[config.mk]
export PLATFORM = ihp-sg13g2
export DESIGN_NAME = string_sender
export DESIGN_NICKNAME = d
export VERILOG_FILES = /design/src/rtl/string_pkg.sv /design/src/rtl/string_sender.sv
export SDC_FILE = /design/constraint.sdc
export NUM_CORES = 1
export LEC_CHECK = 0
export ABC_AREA = 1
export BUFFER_PORTS_ARGS = -buffer_cell sg13g2_buf_2
export CAP_MARGIN = 25
export CORE_UTILIZATION = 56
export CTS_CLUSTER_SIZE = 8
export DETAILED_ROUTE_END_ITERATION = 16
export PLACE_DENSITY = 0.82
export RECOVER_POWER = 50
export SKIP_CTS_REPAIR_TIMING = 1
export SYNTH_ARGS = -nofsm -noshare
export SYNTH_HDL_FRONTEND = slang
export SYNTH_SLANG_ARGS = --single-unit
[constraint.sdc]
create_clock -name clk -period 1.42 [get_ports clk]
set_input_delay 0.284 -clock clk [delete_from_list [all_inputs] [get_ports clk]]
set_output_delay 0.284 -clock clk [all_outputs]
set_load 0.1 [all_outputs]
[src/rtl/string_pkg.sv]
// rtl/string_pkg.sv - shared constants and FSM state type for the string sender (STRING_SENDER_EOL_EN adds the EOL state)
package string_pkg;

    localparam int DEF_CW     = 7;
    localparam int DEF_NCHARS = 11;

    localparam logic [6:0] CH_NULL   = 7'b0000000;
    localparam logic [6:0] CH_ENTER  = 7'b0010000;
    localparam logic [6:0] CH_DELETE = 7'b0001000;
    localparam logic [6:0] CH_TILDE  = 7'b0111111;

    typedef enum logic [2:0] {
        ST_IDLE,
        ST_SCAN,
        ST_SEND,
        ST_GAP,
        ST_FIN
`ifdef STRING_SENDER_EOL_EN
        , ST_EOL
`endif
    } state_t;

endpackage

[src/rtl/string_sender.sv]
// rtl/string_sender.sv - snapshots a packed string and streams its non-empty characters (STRING_SENDER_EOL_EN appends an enter code)
module string_sender
    import string_pkg::*;
#(
    parameter int NCHARS = DEF_NCHARS,
    parameter int CW     = DEF_CW,
    parameter int GAP    = 4
) (
    input  logic               clk,
    input  logic               btn1,
    input  logic               complete,
    input  logic [NCHARS*CW-1:0] str,
    output logic [CW-1:0]      out_char,
    output logic               out_valid,
    input  logic               out_ready,
    output logic               busy,
    output logic               done,
    output logic               overrun
);

    localparam int IW = $clog2(NCHARS + 1);
    localparam int GW = (GAP > 0) ? $clog2(GAP + 1) : 1;
    localparam logic [IW-1:0] LAST = IW'(NCHARS - 1);
`ifdef STRING_SENDER_EOL_EN
    // idx parks one past the last slot while the terminator is in flight
    localparam logic [IW-1:0] EOL_IDX = IW'(NCHARS);
`endif

    state_t                 state, state_n;
    logic [IW-1:0]          idx, idx_n;
    logic [GW-1:0]          gcnt, gcnt_n;
    logic [NCHARS*CW-1:0]   shadow, shadow_n;
    logic [CW-1:0]          out_char_n;
    logic                   out_valid_n;
    logic                   done_n;
    logic                   overrun_n;
    logic [CW-1:0]          slot;
    logic                   adv;

    always_comb begin
        slot = '0;
        for (int k = 0; k < NCHARS; k++) begin
            if (idx == IW'(k)) begin
                slot = shadow[k*CW +: CW];
            end
        end
    end

    always_ff @(posedge clk or negedge btn1) begin
        if (!btn1) begin
            state     <= ST_IDLE;
            idx       <= '0;
            gcnt      <= '0;
            shadow    <= '0;
            out_char  <= '0;
            out_valid <= 1'b0;
            busy      <= 1'b0;
            done      <= 1'b0;
            overrun   <= 1'b0;
        end else begin
            state     <= state_n;
            idx       <= idx_n;
            gcnt      <= gcnt_n;
            shadow    <= shadow_n;
            out_char  <= out_char_n;
            out_valid <= out_valid_n;
            busy      <= (state_n != ST_IDLE);
            done      <= done_n;
            overrun   <= overrun_n;
        end
    end

    always_comb begin
        state_n     = state;
        idx_n       = idx;
        gcnt_n      = gcnt;
        shadow_n    = shadow;
        out_char_n  = out_char;
        out_valid_n = out_valid;
        done_n      = 1'b0;
        overrun_n   = complete && (state != ST_IDLE);
        adv         = 1'b0;

        case (state)
            ST_IDLE: begin
                if (complete) begin
                    shadow_n = str;
                    idx_n    = '0;
                    state_n  = ST_SCAN;
                end
            end
            ST_SCAN: begin
                if (slot != '0) begin
                    out_char_n  = slot;
                    out_valid_n = 1'b1;
                    state_n     = ST_SEND;
                end else if (idx == LAST) begin
`ifdef STRING_SENDER_EOL_EN
                    state_n = ST_EOL;
`else
                    state_n = ST_FIN;
`endif
                end else begin
                    idx_n = idx + IW'(1);
                end
            end
            ST_SEND: begin
                if (out_valid && out_ready) begin
                    out_valid_n = 1'b0;
                    if (GAP > 0) begin
                        gcnt_n  = GW'(GAP);
                        state_n = ST_GAP;
                    end else begin
                        adv = 1'b1;
                    end
                end
            end
            ST_GAP: begin
                if (gcnt == '0) begin
                    adv = 1'b1;
                end else begin
                    gcnt_n = gcnt - GW'(1);
                end
            end
            ST_FIN: begin
                done_n  = 1'b1;
                state_n = ST_IDLE;
            end
`ifdef STRING_SENDER_EOL_EN
            ST_EOL: begin
                out_char_n  = CW'(CH_ENTER);
                out_valid_n = 1'b1;
                idx_n       = EOL_IDX;
                state_n     = ST_SEND;
            end
`endif
            default: begin
                state_n = ST_IDLE;
            end
        endcase

        if (adv) begin
`ifdef STRING_SENDER_EOL_EN
            if (idx == EOL_IDX) begin
                state_n = ST_FIN;
            end else if (idx == LAST) begin
                state_n = ST_EOL;
            end else begin
                idx_n   = idx + IW'(1);
                state_n = ST_SCAN;
            end
`else
            if (idx == LAST) begin
                state_n = ST_FIN;
            end else begin
                idx_n   = idx + IW'(1);
                state_n = ST_SCAN;
            end
`endif
        end
    end

endmodule

==> results.json, run 1 <==
{
  "status": "complete, but fails checks",
  "violations": "fanout limit, setup timing",
  "synth_common_cells": "98 x dfrbpq_1, 75 x mux2_1, 66 x nand3_1",
  "tritoncts": "built",
  "antenna_left": 0,
  "fp-row-count": 32,
  "path_cells": "nor2_2 -> buf_4 -> nand3_1 -> nand2_1 -> nor2_2 -> nand2_2 -> nor2_2 -> nand2_2 -> nor2_2 -> nand3_1 -> buf_4 -> nand2_2 -> nand2_2 -> a21oi_2",
  "path_max_fanout": 8,
  "grt.total_usage_pct": 9.30,
  "fin_area_sq_um": 10700,
  "place_inst": 593,
  "synthMuxAreaShare_pct": 15.6,
  "synth_cell_types": 25,
  "ys_seq_area_share_pct": 55.2,
  "drv_cap": 0,
  "synth.area.top_cells": "dfrbpq_1 55%, mux2_1 16%, nand3_1 6.9%",
  "hold_viol_final": 0,
  "cts_sinks": 98,
  "grt_remaining_overflow": 0,
  "crit_slowest_cell": "dfrbpq_2",
  "initial_utilization_pct": 57.9,
  "fp.dieH_um": 160,
  "dp_hpwl_um": 13800,
  "r2r_setup_slack_ps": -20,
  "maxSlewHeadroom_pct": 84.8,
  "tightest_slew_ps": 381,
  "r2r_cells": 14,
  "grt_pass1_vias": 3958,
  "vdd_drop_max_uv": 20900,
  "cp-start-kind": "flip-flop",
  "path_clk_slew_ps": 40,
  "numPortBuffers": 91,
  "vias": 3782,
  "crit_required_ps": 1630,
  "fin_crit_ps": 1440,
  "path_depth": 14,
  "drcViolationCount": 0,
  "fanout_violations": 1,
  "skew_ps": 6.85,
  "wl_per_cell_um": 27.4,
  "clock_latency_ps": 340,
  "worst-endpoint-arrival_ps": 1650,
  "hold_ws_ps": 96.7,
  "syn_nets": 527,
  "clockBufferDepth": 2,
  "netlist.top_cell.by_area": "dfrbpq_1",
  "syn_avg_cell_area_sq_um": 19.5,
  "stdcell_count": 629,
  "antenna_cells": 0,
  "path_class": "reg2reg",
  "final.setup.worst_slack_ps": -17.6,
  "yosysMostFrequentCell": "dfrbpq_1",
  "drt_iter0_markers": 318,
  "utilization_pct": 70.9,
  "dp_slack_ps": -100,
  "final_nets": 698,
  "viasPerCell": 6.01,
  "p_leak_nw": 362,
  "yosys.area_share.simple_pct": 20.4,
  "taps": 0,
  "crit_path_end_kind": "flip-flop",
  "multi_input_area_sq_um": 3510,
  "clockRootBuffer": "buf_4",
  "synth_comb_area_leader": "simple AND/OR/NAND/NOR gates",
  "period_share_pct": 101,
  "synth_cells": 446,
  "critical-path-top-delay-family": "simple AND/OR/NAND/NOR gates",
  "synth_top_area_share_pct": 55.2,
  "tns_ps": -79.5,
  "synth_compound_area_share_pct": 2.92,
  "rsz0062_at_grt": "true",
  "cts_buffers": 17,
  "drv_slew": 0,
  "grt_max_degree": 17,
  "grt_pass1_wl_um": 26700,
  "power.density_nw_per_um2": 1110,
  "drt-pass1-iter-count": 4,
  "core-area_sq_um": 15000,
  "die_w_um": 160,
  "drive_above_1_share_pct": 33.9,
  "synthesis.area_sq_um": 8700,
  "max_freq_mhz": 696,
  "synth_xor_area_share_pct": 0.167,
  "ioPinCount": 92,
  "hold_depth": 3,
  "ys_seq_elements": 98,
  "critical_path.max_stage_delay_ps": 240,
  "place_area_sq_um": 9980,
  "ys.flop_type": "dfrbpq_1",
  "seq_area_sq_um": 4810,
  "routed_wl_um": 17200,
  "setup_viol": 8,
  "path_buf_inv": 2,
  "n_fill_cell": 656,
  "area_growth_pct": 22.5,
  "cts.htree.levels": 4,
  "total_power_mw": 11.9,
  "antenna_found_initial": 0,
  "yosysWarnings": 1,
  "dieArea_sq_um": 25500,
  "gp_congestion": 0.516,
  "hold_class": "in2reg"
}
[registers in the layout (all words and copies together) (netlist names)]
signal / flops
busy: 1
done: 1
gcnt: 3
idx: 4
out_char: 7
out_valid: 1
overrun: 1
shadow: 77
state: 3
[power breakdown]
group          internal (mW)  switching, mW  total, mW
clock                  0.880          0.689       1.57
combinational           2.05           2.08       4.13
sequential              5.56          0.588       6.15
total                   8.49           3.36       11.9
[path summary, 6_finish.rpt]
check | startpoint | endpoint
max in group asynchronous | btn1 | shadow[75]$_DFFE_PN0P_
max | idx[0]$_DFF_PN0_ | idx[0]$_DFF_PN0_
min in group asynchronous | btn1 | shadow[6]$_DFFE_PN0P_
min reg2reg | out_char[2]$_DFFE_PN0P_ | out_char[2]$_DFFE_PN0P_
max reg2reg | idx[0]$_DFF_PN0_ | idx[0]$_DFF_PN0_
min | complete | overrun$_DFF_PN0_
[area by class of cell]
class | instances | area share, %
repair buffers | 178 | 16.5
inverters | 17 | 1.06
clock inverters | 14 | 0.715
clock buffers | 17 | 3.68
multi-input cells | 305 | 32.9
flip-flops and latches | 98 | 45.1
[tightest hold or removal path: stages]
cell	delay, ps
buf_2	60
inv_1	30
a21oi_1	30
[cell families after synthesis]
kind of cell              after synthesis
buffers and inverters                  43
AOI/OAI and AO/OA                      26
muxes                                  75
and+or+nand+nor                       203
DFF                                    98
xor gates and xnor gates                1
[routing by layer]
metal / routed length, um / GRT usage [%]
Metal5: 72 / 0
Metal4: 974 / 0.195
Metal3: 6960 / 13.7
Metal2: 9210 / 24.7
[placed cells by master, fill, tap and decap left out, drive strengths merged]
cell type	netlist	routed
nor2b	20	20
nor3	4	4
dfrbpq	98	98
inv	17	31
buf	26	195
mux2	75	75
a21oi	13	13
xnor2	1	1
o21ai	11	11
nor2	39	39
nand2b	2	2
nand3	66	66
nand4	3	3
nand2	69	69
a21o	2	2
Note: power is estimated with default switching activity, not from simulation.
==> inputs of run 2 (changes only) <==
- PLACE_DENSITY: 0.82 -> not set
- PLACE_DENSITY_LB_ADDON: not set -> 0.12
- RECOVER_POWER: 50 -> not set
==> results.json, run 2 (synthesized netlist as in run 1, its figures left out) <==
{
  "status": "complete, but fails checks",
  "violations": "fanout limit, setup timing",
  "die_w_um": 160,
  "place_inst": 596,
  "antenna_cells": 0,
  "cts.htree.levels": 4,
  "n_fill_cell": 687,
  "grt.total_usage_pct": 9.08,
  "fanout_violations": 1,
  "taps": 0,
  "drt_iter0_markers": 234,
  "tritoncts": "built",
  "cp-start-kind": "flip-flop",
  "final_nets": 711,
  "routed_wl_um": 16900,
  "area_growth_pct": 23.2,
  "antenna_found_initial": 0,
  "crit_path_end_kind": "flip-flop",
  "cts_buffers": 17,
  "layout_commonest_cell": "buf_2",
  "viasPerCell": 5.79,
  "vias": 3718,
  "critical_path.max_stage_delay_ps": 230,
  "clockBufferDepth": 2,
  "period_share_pct": 106,
  "max_flop_register": "shadow",
  "fin_crit_ps": 1500,
  "ioPinCount": 92,
  "grt_pass1_vias": 3919,
  "skew_ps": 7.74,
  "crit_slowest_cell": "dfrbpq_2",
  "reg.largest.list": "shadow x77, out_char x7, idx x4",
  "vdd_drop_max_uv": 28200,
  "fp.dieH_um": 160,
  "drv_slew": 0,
  "antenna_left": 0,
  "multi_input_area_sq_um": 3490,
  "setup_viol": 15,
  "maxSlewHeadroom_pct": 88.6,
  "hold_viol_final": 0,
  "clock_latency_ps": 340,
  "tightest_slew_ps": 287,
  "gp_congestion": 0.499,
  "path_cells": "nor2_2 -> buf_2 -> buf_1 -> nand3_1 -> nand4_1 -> nor2_2 -> nor2b_2 -> nand2_2 -> nand2_2 -> buf_1 -> a21oi_2 -> nand2b_1",
  "seq_area_sq_um": 4810,
  "stdcell_count": 642,
  "largest_reg_flops": 77,
  "place_area_sq_um": 10000,
  "path_class": "reg2reg",
  "wl_per_cell_um": 26.3,
  "cts_sinks": 98,
  "final.setup.worst_slack_ps": -78.8,
  "clockRootBuffer": "buf_4",
  "rsz0062_at_grt": "true",
  "grt_pass1_wl_um": 26500,
  "crit_required_ps": 1640,
  "dp_hpwl_um": 13600,
  "hold_class": "in2reg",
  "p_leak_nw": 351,
  "layout_common_cells": "104 x buf_2, 94 x dfrbpq_1, 75 x mux2_1",
  "dp_slack_ps": -116,
  "fp-row-count": 32,
  "drcViolationCount": 0,
  "drive_above_1_share_pct": 31.9,
  "grt_remaining_overflow": 0,
  "fin_area_sq_um": 10700,
  "worst-endpoint-arrival_ps": 1720,
  "initial_utilization_pct": 57.9,
  "path_max_fanout": 7,
  "numPortBuffers": 91,
  "drv_cap": 0,
  "grt_max_degree": 17,
  "dieArea_sq_um": 25500,
  "max_freq_mhz": 667,
  "path_clk_slew_ps": 40,
  "core-area_sq_um": 15000,
  "power.density_nw_per_um2": 1120,
  "drt-pass1-iter-count": 4
}
==> run 2: cell count changes in the layout (fill, tap and decap cells not counted), sizes merged <==
cell,before,now
buf,195,208
==> run 2: through the flow <==
stage | power (mW) | utilization [%] | hold WS [ps] | setup TNS (ps)
floorplan | 8.82 | - | 261 | 0
global placement | 9.95 | 66.5 | 279 | -211
detailed placement | 10.1 | 66.5 | 283 | -971
CTS | 11.7 | 69.6 | 82.5 | -1370
global route | 12.6 | 71.3 | 74.6 | -2040
finish | 12.0 | 71.3 | 92.9 | -536
==> run 2: cell type report <==
| type | count | area share [%] |
|---|---|---|
| sequential | 98 | 44.9 |
| multi-input combinational | 305 | 32.5 |
| timing repair buffer | 191 | 17.2 |
| clock buffer | 17 | 3.66 |
| inverter | 17 | 1.08 |
| clock inverter | 14 | 0.711 |
==> run 2: where the power goes <==
part           switching, mW  internal, mW
Clock                  0.697         0.880
Combinational           2.11          2.13
Sequential             0.578          5.56
Total                   3.39          8.58
==> run 2: worst max-delay path: cells and delay by family (launching register included) <==
kind,cells,cell delay [ps]
simple gates,8,730
buf+inv,3,340
flops,1,230
compound gates,1,70
==> run 2: path summary, 6_finish.rpt <==
| check | start | endpoint | slack (ps) | cells past startpoint |
|---|---|---|---|---|
| max in group asynchronous | btn1 | shadow[74]$_DFFE_PN0P_ | 720 | 3 |
| worst min register to register | out_char[3]$_DFFE_PN0P_ | out_char[3]$_DFFE_PN0P_ | 290 | 2 |
| worst max register to register | idx[0]$_DFF_PN0_ | busy$_DFF_PN0_ | -80 | 12 |
| worst max-delay path | idx[0]$_DFF_PN0_ | busy$_DFF_PN0_ | -80 | 12 |
| worst min-delay path | complete | overrun$_DFF_PN0_ | 90 | 3 |
| min in group asynchronous | btn1 | shadow[64]$_DFFE_PN0P_ | 310 | 2 |
==> run 2: per-layer routing <==
metal   vias up  part of all wire (%)  track usage, %  wire length (um)
Metal3       82                    42            13.5              7070
Metal2     1665                    55            24.1              9280
Metal1     1971                     -               -                 -
Metal4        0                   3.1               0               526
Metal5        -                     0               0                 0
==> inputs of run 3 (changes only) <==
- CORE_ASPECT_RATIO: not set -> 1.2
- CTS_CLUSTER_DIAMETER: not set -> 50
- clock period: 1.42 -> 1.4 ns (I/O delays scaled with it)
==> results.json, run 3 (synthesized netlist as in run 1, its figures left out) <==
{
  "cts_buffers": 17,
  "taps": 0,
  "critical-path-top-delay-family": "simple AND/OR/NAND/NOR gates",
  "drt-pass1-iter-count": 4,
  "hold_viol_final": 0,
  "crit_slowest_cell": "dfrbpq_2",
  "path_clk_slew_ps": 40,
  "drive_above_1_share_pct": 31.1,
  "dieArea_sq_um": 25500,
  "tritoncts": "built",
  "fanout_violations": 1,
  "worst-endpoint-arrival_ps": 1700,
  "tns_ps": -894,
  "maxSlewHeadroom_pct": 90.0,
  "layout_commonest_cell": "buf_2",
  "r2r_setup_slack_ps": -90,
  "hp-start": "complete",
  "r2r_start": "idx[1]$_DFF_PN0_",
  "antenna_left": 0,
  "crit_start": "idx[1]$_DFF_PN0_",
  "antenna_found_initial": 0,
  "vdd_drop_max_uv": 22500,
  "path_buf_inv": 3,
  "grt_pass1_vias": 3950,
  "largest_reg_flops": 77,
  "fin_crit_ps": 1490,
  "skew_ps": 3.67,
  "routed_wl_um": 16700,
  "gp_congestion": 0.497,
  "dp_slack_ps": -114,
  "hold_ws_ps": 95.0,
  "grt.total_usage_pct": 9.03,
  "fin_area_sq_um": 10500,
  "vias": 3687,
  "reg.largest.list": "shadow x77, out_char x7, idx x4",
  "wl_per_cell_um": 26.5,
  "status": "complete, but fails checks",
  "path_max_fanout": 8,
  "initial_utilization_pct": 58.1,
  "max_freq_mhz": 673,
  "fp.dieH_um": 172,
  "hold_class": "in2reg",
  "drcViolationCount": 0,
  "cts.htree.levels": 4,
  "core-area_sq_um": 15000,
  "drv_slew": 0,
  "tightest_slew_ps": 251,
  "grt_max_degree": 17,
  "critical_path.max_stage_delay_ps": 250,
  "crit_required_ps": 1620,
  "area_growth_pct": 21.1,
  "fp-row-count": 35,
  "ioPinCount": 92,
  "cts_sinks": 98,
  "violations": "fanout limit, setup timing",
  "die_w_um": 149,
  "crit_path_end_kind": "flip-flop",
  "setup_viol": 14,
  "power.density_nw_per_um2": 1130,
  "clockRootBuffer": "buf_4",
  "period_share_pct": 106,
  "path_cells": "nor2_2 -> buf_8 -> buf_8 -> nand3_1 -> nand2_1 -> nor2_1 -> nand2_1 -> nor2_2 -> nor2b_2 -> nand2_2 -> buf_1 -> nor2b_2 -> nor2b_2 -> nor2b_1 -> a21oi_1",
  "antenna_cells": 0,
  "clockBufferDepth": 2,
  "numPortBuffers": 91,
  "max_flop_register": "shadow",
  "final_nets": 699,
  "place_area_sq_um": 9900,
  "layout_common_cells": "103 x buf_2, 94 x dfrbpq_1, 75 x mux2_1",
  "drt_iter0_markers": 208,
  "final.setup.worst_slack_ps": -86.9,
  "clock_latency_ps": 340,
  "cp-start-kind": "flip-flop",
  "path_class": "reg2reg",
  "viasPerCell": 5.85,
  "drv_cap": 0,
  "rsz0062_at_grt": "true",
  "dp_hpwl_um": 13300,
  "grt_remaining_overflow": 0,
  "grt_pass1_wl_um": 25900,
  "p_leak_nw": 349,
  "cpMostUsedCell": "nor2b_2"
}
## run 3: cell types whose count changed in the layout (fill, tap and decap cells not counted)
cell,previous run,this run
inv_2,1,2
buf_8,31,24
buf_1,69,57
inv_4,4,3
buf_2,104,103
nand2_1,44,50
nor2_2,21,17
nor2b_2,7,8
nand2_2,25,19
buf_4,4,12
nor2_1,18,22
nor2b_1,13,12
## run 3: per-layer routing
layer,global-route usage [%],share of wire (%),up-vias,routed length [um]
Metal2,23.8,56,1684,9430
Metal4,0,2.3,0,391
Metal3,13.5,41,63,6880
Metal5,0,0,-,0
Metal1,-,-,1940,-
## run 3: report_power, final
part / switching, mW / internal (mW) / total, mW
registers: 0.597 / 5.64 / 6.24
logic: 2.05 / 2.00 / 4.04
clock network: 0.713 / 0.893 / 1.61
## run 3: through the flow
stage / std cells / power [mW] / util [%]
after floorplan: 446 / 8.95 / -
after global placement: 591 / 10.0 / 66.0
after detailed placement: 591 / 10.1 / 66.0
after CTS: 622 / 11.7 / 69.2
after global routing: 630 / 12.5 / 70.3
final: 630 / 11.9 / 70.3
## run 3: worst paths after layout
| path | endpoint | cells after the start |
|---|---|---|
| worst max-delay path | idx[1]$_DFF_PN0_ | 15 |
| worst min-delay path | overrun$_DFF_PN0_ | 3 |
| worst max register to register | idx[1]$_DFF_PN0_ | 15 |
| worst min register to register | out_char[6]$_DFFE_PN0P_ | 2 |
| max in group asynchronous | shadow[12]$_DFFE_PN0P_ | 3 |
| min in group asynchronous | shadow[24]$_DFFE_PN0P_ | 2 |
## run 3: tightest hold or removal path, cell delays in order
cell	delay [ps]
buf_2	60
inv_1	30
a21oi_1	30
## run 3: final cells by class
class                      count  area [sq um]
clock buffer                  17           392
clock inverter                14          76.2
inverter                      17           112
multi-input combinational    305          3450
fill                         708          4450
sequential                    98          4810
timing repair buffer         179          1700
